File: config.mk
export PLATFORM = ihp-sg13g2
export DESIGN_NAME = melody_sequencer
export DESIGN_NICKNAME = d
export VERILOG_FILES = /design/src/rtl/melody_sequencer.sv
export SDC_FILE = /design/constraint.sdc
export NUM_CORES = 1
export LEC_CHECK = 0
export BUFFER_PORTS_ARGS = -buffer_cell sg13g2_buf_4
export CORE_ASPECT_RATIO = 0.9
export CORE_UTILIZATION = 45
export CTS_CLUSTER_SIZE = 8
export DETAILED_ROUTE_END_ITERATION = 8
export GPL_ROUTABILITY_DRIVEN = 0
export PLACE_DENSITY = 0.71
export SETUP_SLACK_MARGIN = 0.4
export SYNTH_ARGS = -nofsm -noshare
export SYNTH_HDL_FRONTEND = slang
export SYNTH_SLANG_ARGS = --single-unit
File: constraint.sdc
create_clock -name clk -period 5.6 [get_ports clk]
set_clock_uncertainty 0.1 [all_clocks]
set_input_delay 0.84 -clock clk [delete_from_list [all_inputs] [get_ports clk]]
set_output_delay 0.84 -clock clk [all_outputs]
set_load 0.05 [all_outputs]
File: src/rtl/melody_sequencer.sv
// -----------------------------------------------------------------------------
// melody_sequencer
//
// Plays a two-voice score held in an external synchronous ROM and drives the
// note_gen divider and volume inputs. Handles note timing, the note-code to
// divider lookup, articulation gaps, play/pause/stop, looping and volume.
//
// Ports:
//   clk            system clock
//   rst            asynchronous, active-high reset
//   play_pause     pulse: start from IDLE/DONE, toggle pause/resume
//   stop           pulse: abort to IDLE (wins over play_pause)
//   loop_en        level: restart at address 0 on the END marker
//   tempo[1:0]     tick period = TICK_CYCLES >> tempo
//   vol_up         pulse: volume +1, saturating at 5
//   vol_down       pulse: volume -1, saturating at 0
//   score_addr     registered ROM address
//   score_data     ROM word {note_l[4:0], note_r[4:0], dur[2:0], rsvd[1:0]}
//   octave_up      level, only with MELODY_SEQ_OCTAVE_EN: play one octave up
//   note_div_left  divider to note_gen, left voice (1 = silence)
//   note_div_right divider to note_gen, right voice (1 = silence)
//   volume[2:0]    volume to note_gen, 0..5
//   playing        high in FETCH/WAIT/PLAY
//   done           high in DONE
//
// Build option: define MELODY_SEQ_OCTAVE_EN to add the octave_up input.
// -----------------------------------------------------------------------------
module melody_sequencer #(
  parameter int CLK_HZ      = 100_000_000,
  parameter int TICK_CYCLES = 6_250_000,
  parameter int GAP_CYCLES  = 500_000,
  parameter int ADDR_W      = 8
) (
  input  logic              clk,
  input  logic              rst,
  input  logic              play_pause,
  input  logic              stop,
  input  logic              loop_en,
  input  logic [1:0]        tempo,
  input  logic              vol_up,
  input  logic              vol_down,
  output logic [ADDR_W-1:0] score_addr,
  input  logic [14:0]       score_data,
`ifdef MELODY_SEQ_OCTAVE_EN
  input  logic              octave_up,
`endif
  output logic [21:0]       note_div_left,
  output logic [21:0]       note_div_right,
  output logic [2:0]        volume,
  output logic              playing,
  output logic              done
);

  typedef enum logic [2:0] {
    S_IDLE,
    S_FETCH,
    S_WAIT,
    S_PLAY,
    S_PAUSED,
    S_DONE
  } state_t;

  localparam int          CYC_W    = (TICK_CYCLES > 2) ? $clog2(TICK_CYCLES) : 1;
  localparam logic [21:0] DIV_REST = 22'd1;
  localparam logic [4:0]  CODE_END = 5'd31;
  localparam logic [2:0]  VOL_MAX  = 3'd5;
  localparam logic [2:0]  VOL_RST  = 3'd3;

  // Equal-tempered C4..B5, rounded to whole Hz.
  localparam int NOTE_HZ [24] = '{
    262, 277, 294, 311, 330, 349, 370, 392, 415, 440, 466, 494,
    523, 554, 587, 622, 659, 698, 740, 784, 831, 880, 932, 988
  };

  // Elaboration-time table: code 0 and 25..31 are silence.
  function automatic logic [31:0][21:0] build_div_tab();
    logic [31:0][21:0] tab;
    for (int i = 0; i < 32; i++) begin
      if (i >= 1 && i <= 24) begin
        tab[i] = 22'(CLK_HZ / (2 * NOTE_HZ[i - 1]));
      end else begin
        tab[i] = DIV_REST;
      end
    end
    return tab;
  endfunction

  localparam logic [31:0][21:0] DIV_TAB = build_div_tab();

  function automatic logic [2:0] vol_step(input logic [2:0] v,
                                          input logic       up,
                                          input logic       dn);
    if (up && !dn && (v < VOL_MAX)) return v + 3'd1;
    if (dn && !up && (v != 3'd0))   return v - 3'd1;
    return v;
  endfunction

`ifdef MELODY_SEQ_OCTAVE_EN
  // Halving the toggle period doubles the pitch; silence stays silence.
  function automatic logic [21:0] octave_shift(input logic [21:0] div);
    if (div == DIV_REST) return DIV_REST;
    return ((div + 22'd1) >> 1) - 22'd1;
  endfunction
`endif

  state_t              state_q, state_d;
  logic [ADDR_W-1:0]   addr_q, addr_d;
  logic [21:0]         stor_l_q, stor_l_d;
  logic [21:0]         stor_r_q, stor_r_d;
  logic [2:0]          dur_q, dur_d;
  logic [2:0]          tick_q, tick_d;
  logic [CYC_W-1:0]    cyc_q, cyc_d;
  logic [2:0]          vol_q, vol_d;
  logic [21:0]         out_l_q, out_l_d;
  logic [21:0]         out_r_q, out_r_d;
  logic                playing_q, playing_d;
  logic                done_q, done_d;

  logic [31:0]         limit;
  logic                tick_end;
  logic                note_end;
  logic                in_gap;
  logic [4:0]          note_l;
  logic [4:0]          note_r;
  logic                unused_rsvd;

  assign unused_rsvd = ^score_data[1:0];

  always_comb begin
    state_d  = state_q;
    addr_d   = addr_q;
    stor_l_d = stor_l_q;
    stor_r_d = stor_r_q;
    dur_d    = dur_q;
    tick_d   = tick_q;
    cyc_d    = cyc_q;
    vol_d    = vol_step(vol_q, vol_up, vol_down);
    note_l   = score_data[14:10];
    note_r   = score_data[9:5];

    // Live tempo: a change mid-note applies at the next comparison, and a
    // counter already past the new limit ends the tick immediately.
    limit = 32'(TICK_CYCLES) >> tempo;
    if (limit == 32'd0) limit = 32'd1;
    tick_end = (32'(cyc_q) >= (limit - 32'd1));
    note_end = tick_end && (tick_q == dur_q);

    case (state_q)
      S_IDLE: begin
        if (play_pause) state_d = S_FETCH;
      end
      S_FETCH: begin
        state_d = S_WAIT;
      end
      S_WAIT: begin
        if (note_l == CODE_END) begin
          if (loop_en) begin
            addr_d  = '0;
            state_d = S_FETCH;
          end else begin
            stor_l_d = DIV_REST;
            stor_r_d = DIV_REST;
            state_d  = S_DONE;
          end
        end else begin
          stor_l_d = DIV_TAB[note_l];
          stor_r_d = DIV_TAB[note_r];
          dur_d    = score_data[4:2];
          tick_d   = 3'd0;
          cyc_d    = '0;
          state_d  = S_PLAY;
        end
      end
      S_PLAY: begin
        if (tick_end) begin
          cyc_d  = '0;
          tick_d = tick_q + 3'd1;
        end else begin
          cyc_d = cyc_q + CYC_W'(1);
        end
        // A pause in the very last cycle has nothing left to pause.
        if (note_end) begin
          addr_d  = addr_q + ADDR_W'(1);
          state_d = S_FETCH;
        end else if (play_pause) begin
          state_d = S_PAUSED;
        end
      end
      S_PAUSED: begin
        if (play_pause) state_d = S_PLAY;
      end
      S_DONE: begin
        if (play_pause) begin
          addr_d  = '0;
          state_d = S_FETCH;
        end
      end
      default: begin
        state_d = S_IDLE;
      end
    endcase

    if (stop) begin
      state_d  = S_IDLE;
      addr_d   = '0;
      stor_l_d = DIV_REST;
      stor_r_d = DIV_REST;
      tick_d   = 3'd0;
      cyc_d    = '0;
    end

    // Output stage is computed from next-state values so the registered
    // dividers line up with the state they belong to.
    in_gap = (32'(GAP_CYCLES) < limit) && (tick_d == dur_d) &&
             (32'(cyc_d) >= (limit - 32'(GAP_CYCLES)));

    case (state_d)
      S_FETCH, S_WAIT: begin
        out_l_d = stor_l_d;
        out_r_d = stor_r_d;
      end
      S_PLAY: begin
        out_l_d = in_gap ? DIV_REST : stor_l_d;
        out_r_d = in_gap ? DIV_REST : stor_r_d;
      end
      default: begin
        out_l_d = DIV_REST;
        out_r_d = DIV_REST;
      end
    endcase

`ifdef MELODY_SEQ_OCTAVE_EN
    if (octave_up) begin
      out_l_d = octave_shift(out_l_d);
      out_r_d = octave_shift(out_r_d);
    end
`endif

    playing_d = (state_d == S_FETCH) || (state_d == S_WAIT) || (state_d == S_PLAY);
    done_d    = (state_d == S_DONE);
  end

  always_ff @(posedge clk or posedge rst) begin
    if (rst) begin
      state_q   <= S_IDLE;
      addr_q    <= '0;
      stor_l_q  <= DIV_REST;
      stor_r_q  <= DIV_REST;
      dur_q     <= 3'd0;
      tick_q    <= 3'd0;
      cyc_q     <= '0;
      vol_q     <= VOL_RST;
      out_l_q   <= DIV_REST;
      out_r_q   <= DIV_REST;
      playing_q <= 1'b0;
      done_q    <= 1'b0;
    end else begin
      state_q   <= state_d;
      addr_q    <= addr_d;
      stor_l_q  <= stor_l_d;
      stor_r_q  <= stor_r_d;
      dur_q     <= dur_d;
      tick_q    <= tick_d;
      cyc_q     <= cyc_d;
      vol_q     <= vol_d;
      out_l_q   <= out_l_d;
      out_r_q   <= out_r_d;
      playing_q <= playing_d;
      done_q    <= done_d;
    end
  end

  assign score_addr     = addr_q;
  assign note_div_left  = out_l_q;
  assign note_div_right = out_r_q;
  assign volume         = vol_q;
  assign playing        = playing_q;
  assign done           = done_q;

endmodule

==> reports/results.ini, run 1 <==
[run_status]
status=complete, but fails checks
violations=fanout limit

[clocking]
cts_made_buffers=49
cts_hold_buf=0
clockRootBuffer=buf_8
clkTransAtPathRegs_ns=0.02
cts_resized=0
cts.sinks=133
cts_tree=built
clockBufferDepth=3
cts_setup_buffers=0
h-tree-depth=5
clock_latency_ns=0.37

[drt]
num_vias=9553
drt-pass1-iter-count=5
wl_metal2_um=18300
detail-route-antenna-nets=0
metal4_length_um=1870
wl_um=37300
wl_metal3_um=17000
avgViaCountPerCell=6.73
drc=0
wl_per_cell_um=26.3
first_iter_violations=595

[hold_path]
worstHoldStart=stor_r_q[18]
holdPathStages=1
hold_end=stor_r_q[18]
hold_class=reg -> reg

[timing]
period_needed_ns=4.13
rsz0062_at_grt=no
finalSetupTns_ns=0
hold_viol_final=0
fanout_violations=1
finalCritPeriodShare=0.737
max-slew-margin-rel=0.771
drv_slew=0
setup_violations=0
max_freq_ghz=0.242
worst_pin_slew_ns=0.573

[placed_design]
place_area_mm2=0.0183
port_buffers=78
hpwl_um=28100

[die]
tapCellCount=0
num_rows=49
die_h_um=222
num_io_pins=81
core_area_mm2=0.0385
die-area_mm2=0.0541
die_w_um=243
initial_core_util=0.456

[final_layout]
nFillCells=2231
final_layout_size_suffix_gt1_frac=0.127
fin_area_mm2=0.0198
syn_to_final_growth_pct=12.7
insertedDiodeCount=0
nets=1440

[setup_path]
critical_path_required_ns=5.75
timing.critical_path.from_type=input pin
r2r-start=cyc_q[2]
rrSetupSlack_ns=1.94
arrival_ns=4.28
critPathKind=in -> reg
r2r-end=note_div_left[21]
rr_worst_depth=14
end_kind=flip-flop
cp_max_fo=8

[grt]
grt_max_degree=17
grt_remaining_overflow=0
grt_use_total=0.0916
antenna_found_initial=0
grt_pass1_vias=9441
grt_pass1_wl_um=59800

[power]
p_switching_w=0.000715
swShare=0.230
powerDensity_mw_per_mm2=157
p_leak_nw=1280
vdd_drop_max_mv=4.26
internal-power_w=0.00240
seq_power_share=0.456
combPwrFrac=0.157
clock_power_share=0.387

[synth]
synth.avg_cell_area_um2=13.8
synth_cell_types=38
syn-cell-area_mm2=0.0176
ys_ff_latch=133
synthCells=1276
ys_seq_area_frac=0.371
yosys_warnings=1
ys.flop_type=dfrbpq_1
syn_nets=1300

[job]
maxCapViolations=0

routing by layer:
| metal | track usage | up-vias | share of wire |
|---|---|---|---|
| Metal1 | - | 4834 | - |
| Metal2 | 0.221 | 4358 | 0.49 |
| Metal3 | 0.151 | 351 | 0.46 |
| Metal4 | 0.00220 | 10 | 0.050 |
| Metal5 | 0 | - | 0.0022 |
per-stage QoR:
step	power, W	setup WS, ns	instances	util	hold slack [ns]
2_1_floorplan	0.00179	2.18	1276	-	0.163
4_1_cts	0.00312	1.59	1419	0.514	0.186
3_5_place_dp	0.00191	1.21	1365	0.474	0.177
5_1_grt	0.00322	1.28	1419	0.514	0.199
6_report	0.00311	1.47	1419	0.514	0.183
3_3_place_gp	0.00190	1.23	1365	0.474	0.175
area by class of cell:
cell class | count | area [µm²] | area share
Sequential cell | 133 | 6520 | 0.329
Multi-Input combinational cell | 964 | 9310 | 0.471
Clock inverter | 5 | 27.2 | 0.00138
Timing Repair Buffer | 222 | 2180 | 0.110
Inverter | 46 | 252 | 0.0127
Clock buffer | 49 | 1500 | 0.0760
critical path: stages:
cell and delay (ns):
buf_4 0.08, inv_2 0.07, buf_1 0.21, nand2_2 0.18
o21ai_1 0.23, nor4_1 0.16, nor4_2 0.34, nor2_2 0.22
o21ai_1 0.33, and4_1 0.25, a221oi_1 0.09, o21ai_1 0.48
buf_1 0.26, buf_1 0.27, a21oi_1 0.13, a21o_1 0.13
power by group through the flow:
stage	Sequential [W]	Clock (W)	Combinational, W
after global placement	0.00143	0	0.000476
after detailed placement	0.00143	0	0.000481
after global routing	0.00142	0.00127	0.000531
after CTS	0.00142	0.00122	0.000486
after floorplan	0.00147	0	0.000322
final	0.00142	0.00121	0.000487
how the worst max path moves through the flow:
stage	start	end	slack (ns)	depth (start not counted)
2_1_floorplan	rst	cyc_q[0]	2.18	1
3_3_place_gp	tempo[1]	note_div_left[21]	1.23	17
3_5_place_dp	tempo[1]	note_div_left[21]	1.21	17
4_1_cts	tempo[1]	note_div_left[21]	1.59	17
5_1_grt	tempo[1]	note_div_left[21]	1.28	17
6_report	tempo[1]	note_div_left[21]	1.47	16
sequential cells by signal, indices dropped and copies added, names as in the netlist:
signal and cells:
score_addr 8, note_div_left 22, tick_q 3, volume 3, note_div_right 22, done 1
stor_l_q 22, cyc_q 23, state_q 3, playing 1, stor_r_q 22, dur_q 3
placed cells by master, fill, tap and decap left out, types with 15 or more instances in the layout:
master | Yosys | layout
o21ai_1 | 113 | 113
a21oi_1 | 132 | 132
a221oi_1 | 24 | 24
buf_16 | 4 | 16
nand3_1 | 88 | 88
buf_8 | 14 | 33
nor3_1 | 18 | 18
a21oi_2 | 40 | 40
a22oi_1 | 44 | 44
inv_1 | 45 | 50
nand4_1 | 15 | 15
dfrbpq_1 | 133 | 133
buf_1 | 75 | 143
and2_1 | 29 | 29
nor2_1 | 108 | 108
buf_4 | 10 | 78
nor2b_1 | 19 | 19
a21o_1 | 61 | 61
nand2_1 | 167 | 167
nor4_1 | 18 | 18
logic make-up after synthesis:
family	after synthesis	synth area share
AO/OA/AOI/OAI	414	0.251
buffers and inverters	179	0.0983
multiplexers	9	0.00930
flip-flops	133	0.371
XOR/XNOR	16	0.0132
AND/OR/NAND/NOR	525	0.257
cell usage after synthesis, types with 2 or more instances:
library cell | count | share of area
nor2_2 | 3 | 0.0019
nand3_1 | 88 | 0.045
a21o_1 | 61 | 0.044
nor3_1 | 18 | 0.0093
buf_2 | 30 | 0.016
inv_1 | 45 | 0.014
a221oi_1 | 24 | 0.020
a22oi_1 | 44 | 0.027
or2_1 | 13 | 0.0067
nor4_2 | 4 | 0.0050
xnor2_1 | 14 | 0.012
or3_1 | 5 | 0.0036
nor2_1 | 108 | 0.045
nand2b_1 | 12 | 0.0062
buf_8 | 14 | 0.019
and4_1 | 5 | 0.0041
dfrbpq_1 | 133 | 0.37
buf_4 | 10 | 0.0083
and3_1 | 3 | 0.0022
buf_16 | 4 | 0.010
nand4_1 | 15 | 0.0093
a21oi_2 | 40 | 0.033
buf_1 | 75 | 0.031
o21ai_1 | 113 | 0.058
nand3b_1 | 11 | 0.0080
nor4_1 | 18 | 0.011
a21oi_1 | 132 | 0.068
xor2_1 | 2 | 0.0017
mux2_1 | 9 | 0.0093
nor2b_1 | 19 | 0.0098
nand2_1 | 167 | 0.069
or4_1 | 3 | 0.0025
and2_1 | 29 | 0.015
No activity file was read; power rests on OpenSTA's default activity.
==> run 2: changes to the inputs <==
--- a/config.mk
+++ b/config.mk
@@ -5,13 +5,14 @@
 export SDC_FILE = /design/constraint.sdc
 export NUM_CORES = 1
 export LEC_CHECK = 0
+export ABC_AREA = 1
 export BUFFER_PORTS_ARGS = -buffer_cell sg13g2_buf_4
 export CORE_ASPECT_RATIO = 0.9
 export CORE_UTILIZATION = 45
 export CTS_CLUSTER_SIZE = 8
 export DETAILED_ROUTE_END_ITERATION = 8
 export GPL_ROUTABILITY_DRIVEN = 0
-export PLACE_DENSITY = 0.71
+export PLACE_DENSITY = 0.75
 export SETUP_SLACK_MARGIN = 0.4
 export SYNTH_ARGS = -nofsm -noshare
 export SYNTH_HDL_FRONTEND = slang
==> constraint.sdc (replaced) <==
create_clock -name clk -period 3.71 [get_ports clk]
set_clock_uncertainty 0.1 [all_clocks]
set_input_delay 0.5565 -clock clk [delete_from_list [all_inputs] [get_ports clk]]
set_output_delay 0.5565 -clock clk [all_outputs]
set_load 0.05 [all_outputs]
==> reports/results.ini, run 2 <==
[die]
core_area_mm2=0.0298  ; -23%
die_h_um=201  ; -9.8%
num_io_pins=81  ; unchanged
num_rows=43  ; -12%
die_w_um=219  ; -10%
initial_core_util=0.460  ; +0.00399
die-area_mm2=0.0439  ; -19%
tapCellCount=0  ; unchanged

[synth]
synth_most_common_cell=nand2_1
syn-cell-area_mm2=0.0137  ; -22%
ys_ff_latch=133  ; unchanged
synth_commonest_cells=159 x nand2_1, 133 x dfrbpq_1, 133 x inv_1
yosys_warnings=1  ; unchanged
ys.flop_type=dfrbpq_1
synth.avg_cell_area_um2=14.1  ; +2.8%
syn_nets=993  ; -24%
synth_cell_types=29  ; -24%
synth_area_leaders=dfrbpq_1 48%, nand2_1 8.4%, o21ai_1 6.1%
synth.largest_area_cell=dfrbpq_1
synthCells=969  ; -24%
ys_seq_area_frac=0.475  ; +0.104
synth_top_area_frac=0.475  ; +0.104

[timing]
fanout_violations=1  ; unchanged
max_freq_ghz=0.315
setup_violations=0  ; unchanged
period_needed_ns=3.18
hold_viol_final=0  ; unchanged
rsz0062_at_grt=no
max-slew-margin-rel=0.843  ; +0.0712
finalSetupTns_ns=0  ; unchanged
drv_slew=0  ; unchanged
finalCritPeriodShare=0.856
worst_pin_slew_ns=0.395  ; -0.179 ns

[grt]
grt_use_total=0.0835  ; -0.00806
grt_max_degree=17  ; unchanged
grt_pass1_wl_um=43100  ; -28%
antenna_found_initial=0  ; unchanged
grt_remaining_overflow=0  ; unchanged
grt_pass1_vias=6978  ; -26%

[drt]
wl_um=27400  ; -27%
detail-route-antenna-nets=0  ; unchanged
wl_metal2_um=14000  ; -24%
drc=0  ; unchanged
wl_metal3_um=12400  ; -27%
wl_per_cell_um=23.6  ; -9.9%
drt-pass1-iter-count=5  ; unchanged
first_iter_violations=468  ; -21%
avgViaCountPerCell=5.94  ; -12%
metal4_length_um=947  ; -49%
num_vias=6876  ; -28%

[final_layout]
final_cell_mix=159 x nand2_1, 138 x inv_1, 133 x dfrbpq_1
insertedDiodeCount=0  ; unchanged
nFillCells=1667  ; -25%
multi_input_area_mm2=0.00599  ; -36%
final_layout_size_suffix_gt1_frac=0.169  ; +0.0426
nets=1178  ; -18%
regMostFlops=cyc_q
largest_register_ffs=23  ; unchanged
final_common_cell=nand2_1
syn_to_final_growth_pct=21.6
layout.area.seq_mm2=0.00652  ; unchanged

[power]
finalPower_w=0.00431  ; +39%
p_leak_nw=922  ; -28%
powerDensity_mw_per_mm2=259  ; +65%
vdd_drop_max_mv=6.88  ; +61%

[clocking]
clock_latency_ns=0.36  ; about the same
h-tree-depth=5  ; unchanged
clockBufferDepth=3  ; unchanged
cts_tree=built
cts.sinks=133  ; unchanged
cts_made_buffers=49  ; unchanged
clockRootBuffer=buf_8
clkTransAtPathRegs_ns=0.02  ; about the same
cts_hold_buf=0  ; unchanged

[setup_path]
max_stage_delay_ns=0.22  ; -0.26 ns
end_kind=flip-flop
critPathKind=reg -> reg
crit_buf_inv=4  ; -1
timing.critical_path.from_type=flip-flop
critical_path_required_ns=3.87  ; -1.88 ns
cp_max_fo=8  ; unchanged
crit_slowest_cell=dfrbpq_1
crit_family=simple AND/OR/NAND/NOR gates
arrival_ns=3.33  ; -0.95 ns

[run_status]
status=complete, but fails checks
violations=fanout limit

[job]
maxCapViolations=0  ; unchanged

[hold_path]
hold_class=reg -> reg

[placed_design]
port_buffers=78  ; unchanged
hpwl_um=20500  ; -27%

[run 2: cell types whose count changed after synthesis, moves of 40 or more]
cell / before / now
a21o_1: 61 / 8
a21oi_1: 132 / 65
a21oi_2: 40 / 0
buf_1: 75 / 33
inv_1: 45 / 133
nor2b_2: 0 / 40
[run 2: repair_timing]
| item | 4_1_cts | 5_1_grt |
|---|---|---|
| resized for setup | 0 | 3 |
| pin swaps | 3 | 11 |
| endpoints found under the setup margin | 41 | 44 |
| gates cloned | 0 | 0 |
| setup buffers | 4 | 12 |
| endpoints found under the hold margin | 0 | 0 |
[run 2: per-stage QoR]
step                setup slack, ns  cells  hold WS (ns)   util  cell area (µm²)
floorplan                     0.573    969         0.154      -            13700
global placement              0.262   1087         0.164  0.504            15000
detailed placement            0.186   1087         0.165  0.504            15000
CTS                           0.423   1145         0.173  0.556            16600
global route                  0.338   1157         0.180  0.559            16700
finish                        0.535   1157         0.169  0.559            16700
[run 2: routing by layer]
metal | GRT usage | vias to the layer above | part of all wire
Metal1 | - | 3607 | -
Metal2 | 0.205 | 3083 | 0.51
Metal3 | 0.136 | 184 | 0.45
Metal4 | 0.000410 | 2 | 0.035
Metal5 | 0 | - | 0.00037
[run 2: worst paths after layout]
check                              from                end  slack (ns)  depth (start not counted)
max                            cyc_q[0]  note_div_left[13]        0.53                         28
min reg2reg                stor_r_q[20]       stor_r_q[20]        0.17                          1
max in group asynchronous           rst        stor_r_q[6]        2.18                          6
min                        stor_r_q[20]       stor_r_q[20]        0.17                          1
max reg2reg                    cyc_q[0]  note_div_left[13]        0.53                         28
min in group asynchronous           rst          cyc_q[17]        0.56                          3
[run 2: kinds of logic after synthesis]
group | after synthesis | synth area share
AOI/OAI and AO/OA | 187 | 0.130
xor gates and xnor gates | 18 | 0.0191
buffers and inverters | 174 | 0.0888
DFF | 133 | 0.475
muxes | 3 | 0.00397
and+or+nand+nor | 454 | 0.283
[run 2: report_power, final]
part           switching, W  total (W)  internal (W)
clock              0.000519    0.00180       0.00128
sequential        0.0000234    0.00206       0.00204
combinational      0.000291   0.000454      0.000163
total              0.000833    0.00431       0.00348
[run 2: cell type report]
type	instances	share of cell area
flip-flops and latches	133	0.391
multi-input cells	662	0.359
repair buffers	175	0.115
clock buffers	49	0.0902
inverters	133	0.0434
clock inverters	5	0.00163
